## src/rtl/riio_gpo_drv_ctrl.sv

```systemverilog
// GPIO pad output sequencer: orders DO/DS and OE updates so the pad never glitches.
// Optional loopback contention check enabled by defining RIIO_GPO_LOOPBACK_CHK_EN.
module riio_gpo_drv_ctrl #(
    parameter int SETUP_CYC = 2,
    parameter int HOLD_CYC  = 2,
    parameter int CHK_DLY   = 3,
    parameter int CNT_W     = 4
) (
    input  logic       CLK_I,
    input  logic       RSTN_I,
    input  logic       REQ_VALID_I,
    output logic       REQ_READY_O,
    input  logic       REQ_DATA_I,
    input  logic       REQ_OE_I,
    input  logic [1:0] REQ_DS_I,
    input  logic       OD_MODE_I,
    output logic       PAD_DO_O,
    output logic       PAD_OE_O,
    output logic [1:0] PAD_DS_O,
    input  logic       PAD_DI_I,
    output logic       BUSY_O,
    output logic       ERR_O,
    input  logic       ERR_CLR_I
);

    typedef enum logic [1:0] {
        IDLE,
        SETUP,
        HOLD
`ifdef RIIO_GPO_LOOPBACK_CHK_EN
        , CHECK
`endif
    } state_t;

    localparam logic [CNT_W-1:0] SETUP_LAST = CNT_W'(SETUP_CYC - 1);
    localparam logic [CNT_W-1:0] HOLD_LAST  = CNT_W'(HOLD_CYC - 1);

    state_t           state_q, state_d;
    logic [CNT_W-1:0] cnt_q, cnt_d;
    logic             do_q, do_d, oe_q, oe_d;
    logic [1:0]       ds_q, ds_d;
    logic             pend_do_q, pend_do_d;
    logic [1:0]       pend_ds_q, pend_ds_d;
    logic             oe_n, do_n;
    logic             err_set;

    // Open-drain drives low by enabling the pad; a high level is released via OE.
    assign oe_n = OD_MODE_I ? ~REQ_DATA_I : REQ_OE_I;
    assign do_n = OD_MODE_I ? 1'b0 : REQ_DATA_I;

    always_comb begin
        // NOTE: every signal assigned here gets a default first so no latch is inferred.
        state_d   = state_q;
        cnt_d     = cnt_q;
        do_d      = do_q;
        oe_d      = oe_q;
        ds_d      = ds_q;
        pend_do_d = pend_do_q;
        pend_ds_d = pend_ds_q;
        err_set   = 1'b0;
        case (state_q)
            IDLE: begin
                if (REQ_VALID_I) begin
                    cnt_d = '0;
                    if (!oe_q && oe_n) begin
                        do_d    = do_n;
                        ds_d    = REQ_DS_I;
                        state_d = SETUP;
                    end else if (oe_q && !oe_n) begin
                        oe_d      = 1'b0;
                        pend_do_d = do_n;
                        pend_ds_d = REQ_DS_I;
                        state_d   = HOLD;
                    end else begin
                        do_d = do_n;
                        ds_d = REQ_DS_I;
`ifdef RIIO_GPO_LOOPBACK_CHK_EN
                        if (oe_n) state_d = CHECK;
`endif
                    end
                end
            end
            SETUP: begin
                cnt_d = cnt_q + CNT_W'(1);
                if (cnt_q == SETUP_LAST) begin
                    oe_d  = 1'b1;
                    cnt_d = '0;
`ifdef RIIO_GPO_LOOPBACK_CHK_EN
                    state_d = CHECK;
`else
                    state_d = IDLE;
`endif
                end
            end
            HOLD: begin
                cnt_d = cnt_q + CNT_W'(1);
                if (cnt_q == HOLD_LAST) begin
                    do_d    = pend_do_q;
                    ds_d    = pend_ds_q;
                    state_d = IDLE;
                end
            end
`ifdef RIIO_GPO_LOOPBACK_CHK_EN
            CHECK: begin
                cnt_d = cnt_q + CNT_W'(1);
                if (cnt_q == CNT_W'(CHK_DLY - 1)) begin
                    err_set = oe_q && (PAD_DI_I != do_q);
                    state_d = IDLE;
                end
            end
`endif
            default: state_d = IDLE;
        endcase
    end

    always_ff @(posedge CLK_I or negedge RSTN_I) begin
        if (!RSTN_I) begin
            state_q   <= IDLE;
            cnt_q     <= '0;
            do_q      <= 1'b0;
            oe_q      <= 1'b0;
            ds_q      <= 2'd0;
            pend_do_q <= 1'b0;
            pend_ds_q <= 2'd0;
        end else begin
            // NOTE: non-blocking assignments so all state updates see pre-edge values.
            state_q   <= state_d;
            cnt_q     <= cnt_d;
            do_q      <= do_d;
            oe_q      <= oe_d;
            ds_q      <= ds_d;
            pend_do_q <= pend_do_d;
            pend_ds_q <= pend_ds_d;
        end
    end

`ifdef RIIO_GPO_LOOPBACK_CHK_EN
    logic err_q;
    // Set has priority so a contention seen in the clearing cycle is not lost.
    always_ff @(posedge CLK_I or negedge RSTN_I) begin
        if (!RSTN_I)        err_q <= 1'b0;
        else if (err_set)   err_q <= 1'b1;
        else if (ERR_CLR_I) err_q <= 1'b0;
    end
    assign ERR_O = err_q;
`else
    logic unused_ok;
    assign unused_ok = ^{PAD_DI_I, ERR_CLR_I, err_set, CNT_W'(CHK_DLY)};
    assign ERR_O     = 1'b0;
`endif

    assign REQ_READY_O = (state_q == IDLE);
    assign BUSY_O      = (state_q != IDLE);
    assign PAD_DO_O    = do_q;
    assign PAD_OE_O    = oe_q;
    assign PAD_DS_O    = ds_q;

endmodule

```

## config.mk

```make
export PLATFORM = ihp-sg13g2
export DESIGN_NAME = riio_gpo_drv_ctrl
export DESIGN_NICKNAME = d
export VERILOG_FILES = /design/src/rtl/riio_gpo_drv_ctrl.sv
export SDC_FILE = /design/constraint.sdc
export NUM_CORES = 1
export LEC_CHECK = 0
export ABC_CLOCK_PERIOD_IN_PS = 900
export BUFFER_PORTS_ARGS = -buffer_cell sg13g2_buf_1
export CORE_AREA = 35 35 98 101
export DETAILED_ROUTE_END_ITERATION = 8
export DIE_AREA = 0 0 133 136
export GPL_TIMING_DRIVEN = 0
export HOLD_SLACK_MARGIN = 0.02
export MAX_ROUTING_LAYER = Metal4
export SYNTH_ARGS = -nofsm -noshare
export SYNTH_HDL_FRONTEND = slang
export SYNTH_SLANG_ARGS = --single-unit
```

## constraint.sdc

```tcl
create_clock -name CLK_I -period 0.9 [get_ports CLK_I]
set_input_delay 0.09 -clock CLK_I [delete_from_list [all_inputs] [get_ports CLK_I]]
set_output_delay 0.09 -clock CLK_I [all_outputs]
set_load 0.05 [all_outputs]
```

==> impl_metrics.tcl, run 1 <==
set metrics [dict create \
    syn_area_um2 1330 \
    drive_gt1_frac 0.213 \
    critPathTopFamily "buffers and inverters" \
    antenna_cells 0 \
    antenna_found_initial 0 \
    ys_seq_elements 13 \
    cts.hold.buffers_added 0 \
    ys_types 23 \
    slowest_delay_ps 210 \
    status "complete, no violations" \
    initial_core_util 0.350 \
    setup_viol_count_final 0 \
    worst_setup_path_end_kind "flop" \
    dp_cells 92 \
    worst_slew_pin_slew_ps 236 \
    rr_startpoint "state_q[1]" \
    insertion_delay_ps 170 \
    drcViolationCount 0 \
    criticalPathCategory "reg2reg" \
    most-common-layout-cells "26 x buf_1, 11 x mux2_1, 7 x dfrbpq_1" \
    min_period_ps 894 \
    worstSetupPathDepth 7 \
    rsz0062_at_grt "true" \
    grt_usage 0.0288 \
    area_growth_pct 24.4 \
    vias 624 \
    drv_fanout 0 \
    grt_pass1_vias 651 \
    fin_ws_ps 5.70 \
    synthCells 75 \
    power.density_nw_per_um2 1420 \
    cp.required_ps 970 \
    netlist_top_cells_area "dfrbpq_1 48%, mux2_1 15%, nor2_1 3.8%" \
    cts_made_buffers 3 \
    setup.worst_path.start_class "flop" \
    post_drt_wl_per_cell_um 25.0 \
    cp.buffers_inverters 4 \
    cts_tree "done" \
    die_width_um 133 \
    hpwl_mm 2.07 \
    ys_warn_count 1 \
    yosysSeqAreaShare 0.478 \
    max_slew_margin 0.906 \
    antenna_left 0 \
    htreeDepth 1 \
    vdd_drop_max_mv 8.84 \
    grt_max_degree 9 \
    endpoint "PAD_DS_O[1]" \
    finalPower_mw 2.36 \
    drv_slew 0 \
    max-clock-path-buffers 2 \
    fin_skew_ps 3.12 \
    drtIter0Drc 13 \
    syn_nets 85 \
    wl_mm 2.70 \
    final_common_cell "buf_1" \
    core_area_um2 3800 \
    drtPass1Iterations 4 \
    grt_overflow 0 \
    rows 16 \
    nWellTaps 0 \
    portBuffers 13 \
    clkSinkCount 13 \
    drv_cap 0 \
    grt_pass1_wl_mm 4.21 \
    cts_root_buffer "buf_2" \
    worst-r2r-cell-count 7 \
    r2r_setup_slack_ps 6 \
    fin_nets 119 \
    yosys.area.top_type "dfrbpq_1" \
    ioPinCount 17 \
    cp_max_fo 7 \
    worstReg2RegEnd "PAD_DS_O[1]" \
    max_freq_mhz 1120 \
    p_leak_nw 143 \
    cp.arrival_ps 960 \
    finalWeightedCongestion 0.574 \
    post-route-period-util 0.994 \
    synth_top_cell_area_share 0.478 \
    clkTransAtPathRegs_ps 80 \
    path_cells "buf_8, buf_16, inv_8, nor2_2, a22oi_1, buf_2, mux2_1" \
    die_h_um 136 \
    place_ws_ps -298 \
    slowest_stage "dfrbpq_2" \
    final_cells 108 \
    syn_avg_cell_area_um2 17.8 \
    min_path_type "in2reg" \
    dieArea_um2 18100 \
    avgViaCountPerCell 5.78 \
    final_util 0.436 \
    crit_start "state_q[1]" \
    finalHoldViolations 0 \
]
-- cell usage after synthesis --
master / number
nor2b_1: 2
o21ai_1: 4
nand2_1: 4
nand4_1: 2
buf_4: 1
nor2_1: 7
nand3_1: 2
and2_1: 2
or2_1: 3
a22oi_1: 2
buf_1: 1
inv_1: 4
nor3_1: 1
a221oi_1: 3
nor3_2: 1
nor2_2: 1
buf_8: 2
dfrbpq_1: 13
tielo: 1
a21oi_1: 4
nand2b_1: 3
mux2_1: 11
or3_1: 1
-- layout make-up --
class,count,area [µm²]
Buffer,3,54.4
Clock buffer,3,27.2
Clock inverter,1,5.44
Fill cell,237,2150
Inverter,4,36.3
Multi-Input combinational cell,53,610
Sequential cell,13,648
Tie cell,1,7.26
Timing Repair Buffer,30,269
-- worst min-delay path by stage --
stage               cells after the start        start      endpoint  slack, ps
finish                                  2  REQ_DS_I[0]  pend_ds_q[0]        110
floorplan                               0       RSTN_I      PAD_DO_O        190
global route                            2  REQ_DS_I[0]  pend_ds_q[0]        100
CTS                                     2  REQ_DS_I[0]  pend_ds_q[0]        110
detailed placement                      2  REQ_DS_I[0]  pend_ds_q[0]        300
global placement                        2  REQ_DS_I[0]  pend_ds_q[0]        290
-- through the flow --
stage                     hold slack (ps)  instance area, µm²  TNS [ps]
after floorplan                       187                1340     -44.9
after global placement                293                1440      -353
after detailed placement              300                1470     -1440
after CTS                             107                1570         0
after global routing                  100                1660      -134
final                                 110                1660         0
-- report_power, final --
part	switching (mW)	internal (mW)
combinational	0.553	0.468
sequential	0.0849	1.06
clock	0.121	0.0706
total	0.759	1.60
-- flip-flops by register name, summed over array words and instances (netlist names) --
name and count:
state_q 2, pend_ds_q 2, PAD_DO_O 1, PAD_OE_O 1, pend_do_q 1, cnt_q 4
PAD_DS_O 2
-- per-layer routing --
metal | up-vias | part of all wire | wire length [µm] | global-route usage
Metal1 | 334 | - | - | -
Metal2 | 275 | 0.55 | 1500 | 0.0515
Metal4 | 0 | 0.017 | 47 | 0
Metal3 | 15 | 0.43 | 1160 | 0.0334
Metal5 | - | 0 | 0 | -
-- worst reg2reg max path, delay by kind of cell (launching register included) --
| family | cells | stage delay, ps |
|---|---|---|
| flops | 1 | 210 |
| compound gates | 1 | 100 |
| mux | 1 | 150 |
| buf+inv | 4 | 300 |
| simple gates | 1 | 30 |
-- cell families (layout without fill, tap and decap cells) --
kind of cell,Yosys count,in the layout,share of synthesized area
other cells,1,1,0.00545
flops,13,13,0.478
simple gates,29,29,0.195
buf+inv,8,41,0.0681
mux,11,11,0.150
compound gates,13,13,0.103
-- repair_timing --
action | in CTS | in global routing
gates cloned | 0 | 0
pin swaps | 6 | 5
endpoints found under the setup margin | 13 | 9
gates resized for setup | 12 | 6
setup buffers | 4 | 9
Note: power is estimated with default switching activity, not from simulation.
==> inputs of run 2 (changes only) <==
--- a/config.mk
+++ b/config.mk
@@ -5,7 +5,7 @@
 export SDC_FILE = /design/constraint.sdc
 export NUM_CORES = 1
 export LEC_CHECK = 0
-export ABC_CLOCK_PERIOD_IN_PS = 900
+export ABC_CLOCK_PERIOD_IN_PS = 1100
 export BUFFER_PORTS_ARGS = -buffer_cell sg13g2_buf_1
 export CORE_AREA = 35 35 98 101
 export DETAILED_ROUTE_END_ITERATION = 8
==> constraint.sdc (replaced) <==
create_clock -name CLK_I -period 1.1 [get_ports CLK_I]
set_input_delay 0.11 -clock CLK_I [delete_from_list [all_inputs] [get_ports CLK_I]]
set_output_delay 0.11 -clock CLK_I [all_outputs]
set_load 0.05 [all_outputs]
==> impl_metrics.tcl, run 2 (synthesis gave the netlist of run 1 again) <==
set metrics [dict create \
    place_ws_ps -83.9 \
    nWellTaps 0 \
    grt_busiest_layer "Metal2" \
    grt_pass1_vias 583 \
    drtIter0Drc 26 \
    rsz0062_at_grt "false" \
    dieArea_um2 18100 \
    criticalPathCategory "reg2reg" \
    final_common_cell "buf_1" \
    setup.worst_path.start_class "flop" \
    final_cells 97 \
    clkSinkCount 13 \
    most-common-layout-cells "17 x buf_1, 13 x dfrbpq_1, 11 x mux2_1" \
    finalPower_mw 1.81 \
    metal3_usage 0.0270 \
    cp.required_ps 1170 \
    antenna_left 0 \
    clkTransAtPathRegs_ps 70 \
    grt_usage 0.0274 \
    max-clock-path-buffers 2 \
    largest_reg_flops 4 \
    vdd_drop_max_mv 3.61 \
    wl_mm 2.55 \
    grt_overflow 0 \
    portBuffers 13 \
    p_leak_nw 149 \
    drv_cap 0 \
    hpwl_mm 2.12 \
    core_area_um2 3800 \
    worst-r2r-cell-count 7 \
    drv_fanout 0 \
    grt_pass1_wl_mm 3.87 \
    finalSetupTns_ps 0 \
    die_h_um 136 \
    crit_start "state_q[1]" \
    cp_max_fo 8 \
    grt_use_metal4 0 \
    power.density_nw_per_um2 1200 \
    worstReg2RegEnd "PAD_DO_O" \
    dp_cells 92 \
    drcViolationCount 0 \
    multi_input_area_um2 601 \
    antenna_found_initial 0 \
    status "complete, no violations" \
    htreeDepth 1 \
    r2r_setup_slack_ps 50 \
    fin_skew_ps 1.38 \
    regMostFlops "cnt_q" \
    cts_tree "done" \
    avgViaCountPerCell 6.04 \
    rr_startpoint "state_q[1]" \
    finalHoldViolations 0 \
    max_freq_mhz 956 \
    worst_slew_pin_slew_ps 237 \
    cts_root_buffer "buf_2" \
    drv_slew 0 \
    fillers 248 \
    grt_max_degree 9 \
    insertion_delay_ps 170 \
    metal2_usage 0.0553 \
    initial_core_util 0.350 \
    cts_made_buffers 3 \
    fin_nets 108 \
    drive_gt1_frac 0.124 \
    worst_setup_path_end_kind "flop" \
    final-seq-area_um2 637 \
    max_slew_margin 0.906 \
    die_width_um 133 \
    min-delay-start "REQ_DS_I[1]" \
    setup_viol_count_final 0 \
    area_growth_pct 13.4 \
    drtPass1Iterations 4 \
    endpoint "PAD_DO_O" \
    finalWeightedCongestion 0.587 \
    cp.arrival_ps 1120 \
    vias 586 \
    antenna_cells 0 \
    post-route-period-util 0.951 \
    rows 16 \
    min_period_ps 1050 \
    fin_ws_ps 54.1 \
    ioPinCount 17 \
    post_drt_wl_per_cell_um 26.3 \
    min_path_type "in2reg" \
]
run 2: changes by cell type in the layout (fill, tap and decap cells not counted):
cell      delta
buf_1        -9
buf_16       -1
buf_2        -2
buf_4        +1
dfrbpq_1     +6
dfrbpq_2     -6
inv_1        +1
inv_8        -1
nand2b_1     +1
nand2b_2     -1
nor2_1       +1
nor2_2       -1
run 2: timing repair:
item | CTS | global route
pin swaps | 1 | 0
cloned | 0 | 0
setup endpoints to repair | 3 | 3
hold buffers | 0 | 0
resized for setup | 2 | 1
setup buffers | 1 | 0
run 2: power by group:
| part | switching [mW] | internal (mW) | total (mW) |
|---|---|---|---|
| Combinational | 0.425 | 0.310 | 0.735 |
| Sequential | 0.0681 | 0.855 | 0.923 |
| Clock | 0.0975 | 0.0577 | 0.155 |
run 2: final cells by class:
type,instances,area share
multi-input combinational,53,0.398
tie,1,0.00481
timing repair buffer,18,0.0925
sequential,13,0.422
inverter,4,0.0156
buffer,4,0.0457
clock inverter,1,0.00361
clock buffer,3,0.0180
run 2: layer usage:
metal | wire, µm | vias up
Metal5 | 0 | -
Metal4 | 26 | 0
Metal3 | 938 | 8
Metal2 | 1590 | 260
Metal1 | - | 318
run 2: through the flow:
step / cell area (µm²) / hold slack (ps) / utilization
final: 1510 / 125 / 0.397
after detailed placement: 1460 / 309 / 0.383
after global placement: 1430 / 307 / 0.375
after global routing: 1510 / 125 / 0.397
after CTS: 1510 / 122 / 0.396
after floorplan: 1330 / 207 / -
run 2: how the worst min path moves through the flow:
stage / cells after the start / to / slack, ps
finish: 2 / pend_ds_q[1] / 130
global route: 2 / pend_ds_q[1] / 120
CTS: 2 / pend_ds_q[1] / 120
detailed placement: 1 / PAD_DS_O[0] / 310
global placement: 1 / PAD_DS_O[0] / 310
floorplan: 0 / PAD_DO_O / 210
run 2: critical path: stages (launching register included):
cell      delay, ps
dfrbpq_1        210
buf_8            80
buf_2           120
inv_2            80
nor2_2           50
a22oi_1         110
buf_4           140
mux2_1          150
==> inputs of run 3 (changes only) <==
--- a/config.mk
+++ b/config.mk
@@ -13,6 +13,7 @@
 export GPL_TIMING_DRIVEN = 0
 export HOLD_SLACK_MARGIN = 0.02
 export MAX_ROUTING_LAYER = Metal4
+export REMOVE_ABC_BUFFERS = 1
 export SYNTH_ARGS = -nofsm -noshare
 export SYNTH_HDL_FRONTEND = slang
 export SYNTH_SLANG_ARGS = --single-unit
==> impl_metrics.tcl, run 3 (synthesis gave the netlist of run 1 again) <==
set metrics [dict create \
    cts.hold.buffers_added 0 \
    grt_max_degree 9 \
    clkTransAtPathRegs_ps 80 \
    most-common-layout-cells "14 x buf_1, 13 x dfrbpq_1, 11 x mux2_1" \
    vias 593 \
    rows 16 \
    path_cells "buf_4, or2_2, nor2_2, a22oi_1, buf_4, mux2_1" \
    cp.buffers_inverters 2 \
    cp.arrival_ps 1090 \
    fillers 247 \
    cts_tree "done" \
    avgViaCountPerCell 6.38 \
    cts_made_buffers 3 \
    status "complete, no violations" \
    final-seq-area_um2 637 \
    ioPinCount 17 \
    drcViolationCount 0 \
    hpwl_mm 2.08 \
    slowest_stage "dfrbpq_1" \
    drtPass1Iterations 4 \
    portBuffers 13 \
    post_drt_wl_per_cell_um 27.4 \
    crit_path_frequent_cell "buf_4" \
    drv_fanout 0 \
    worst_slew_pin_slew_ps 254 \
    criticalPathCategory "reg2reg" \
    drive_gt1_frac 0.129 \
    antenna_cells 0 \
    drv_cap 0 \
    min_path_type "in2reg" \
    setup_viol_count_final 0 \
    wl_metal3_mm 1.20 \
    cts_root_buffer "buf_2" \
    area_growth_pct 9.40 \
    finalHoldViolations 0 \
    min_period_ps 1030 \
    place_ws_ps -82.7 \
    grt_overflow 0 \
    fin_ws_ps 68.8 \
    clkSinkCount 13 \
    insertion_delay_ps 180 \
    drt-metal2-wl_mm 1.31 \
    drtIter0Drc 19 \
    setup.worst_path.start_class "flop" \
    fin_nets 104 \
    p_leak_nw 152 \
    nWellTaps 0 \
    max_slew_margin 0.899 \
    drv_slew 0 \
    dieArea_um2 18100 \
    max-clock-path-buffers 2 \
    grt_pass1_wl_mm 4.05 \
    critPathTopFamily "buffers and inverters" \
    vdd_drop_max_mv 5.63 \
    slowest_delay_ps 240 \
    max_freq_mhz 970 \
    routed-wl-metal4_um 34 \
    cp_max_fo 8 \
    antenna_left 0 \
    grt_usage 0.0285 \
    final_common_cell "buf_1" \
    dp_cells 88 \
    die_width_um 133 \
    htreeDepth 1 \
    multi_input_area_um2 602 \
    initial_core_util 0.350 \
    cp.required_ps 1160 \
    regMostFlops "cnt_q" \
    antenna_found_initial 0 \
    finalWeightedCongestion 0.575 \
    largest_reg_flops 4 \
    fin_skew_ps 11.9 \
    worst_setup_path_end_kind "flop" \
    wl_mm 2.55 \
    grt_pass1_vias 614 \
    core_area_um2 3800 \
    rsz0062_at_grt "false" \
    power.density_nw_per_um2 1210 \
    final_cells 93 \
    die_h_um 136 \
    post-route-period-util 0.937 \
]
[run 3: cell count changes in the layout (fill, tap and decap cells not counted), sizes merged]
cell  previous run  this run
buf             25        21
[run 3: worst paths after layout]
kind                             start           end  slack (ps)  cells past startpoint
min in group asynchronous       RSTN_I  pend_ds_q[1]         300                      2
min reg2reg                 state_q[0]    state_q[1]         280                      1
max in group asynchronous       RSTN_I   PAD_DS_O[0]         670                      2
max reg2reg                 state_q[1]   PAD_DS_O[0]          70                      6
max                         state_q[1]   PAD_DS_O[0]          70                      6
min                        REQ_DS_I[1]  pend_ds_q[1]         130                      2
[run 3: area by class of cell]
cell class,instances,area share
inverters,4,0.0162
clock buffers,3,0.0187
clock inverters,1,0.00374
repair buffers,18,0.106
multi-input cells,53,0.413
flip-flops and latches,13,0.437
tie cells,1,0.00498
[run 3: worst register-to-register path, stage by stage, from the launching register on]
cell      delay [ps]
dfrbpq_1         240
buf_4            150
or2_2            120
nor2_2            40
a22oi_1           80
buf_4            130
mux2_1           150
[run 3: timing repair]
action                                  4_1_cts  5_1_grt
setup buffers                                 1        0
pin swaps                                     1        0
endpoints found under the setup margin        5        7
gates resized for setup                       2        6
[run 3: metrics by stage]
step	util	hold slack (ps)	area [µm²]	total power, mW	setup TNS, ps
2_1_floorplan	-	207	1260	1.41	-71.3
3_3_place_gp	0.357	308	1360	1.54	0
3_5_place_dp	0.365	267	1390	1.58	-246
4_1_cts	0.378	126	1440	1.75	0
5_1_grt	0.383	122	1460	1.86	0
6_report	0.383	130	1460	1.76	0
[run 3: per-layer routing]
| layer | part of all wire | up-vias | track usage |
|---|---|---|---|
| Metal1 | - | 307 | - |
| Metal2 | 0.52 | 278 | 0.0479 |
| Metal3 | 0.47 | 8 | 0.0356 |
| Metal4 | 0.013 | 0 | 0 |
| Metal5 | 0 | - | - |
[run 3: power by group]
part | internal [mW] | switching [mW] | total (mW)
clock network | 0.0577 | 0.0965 | 0.154
registers | 0.855 | 0.0689 | 0.924
logic | 0.272 | 0.409 | 0.680
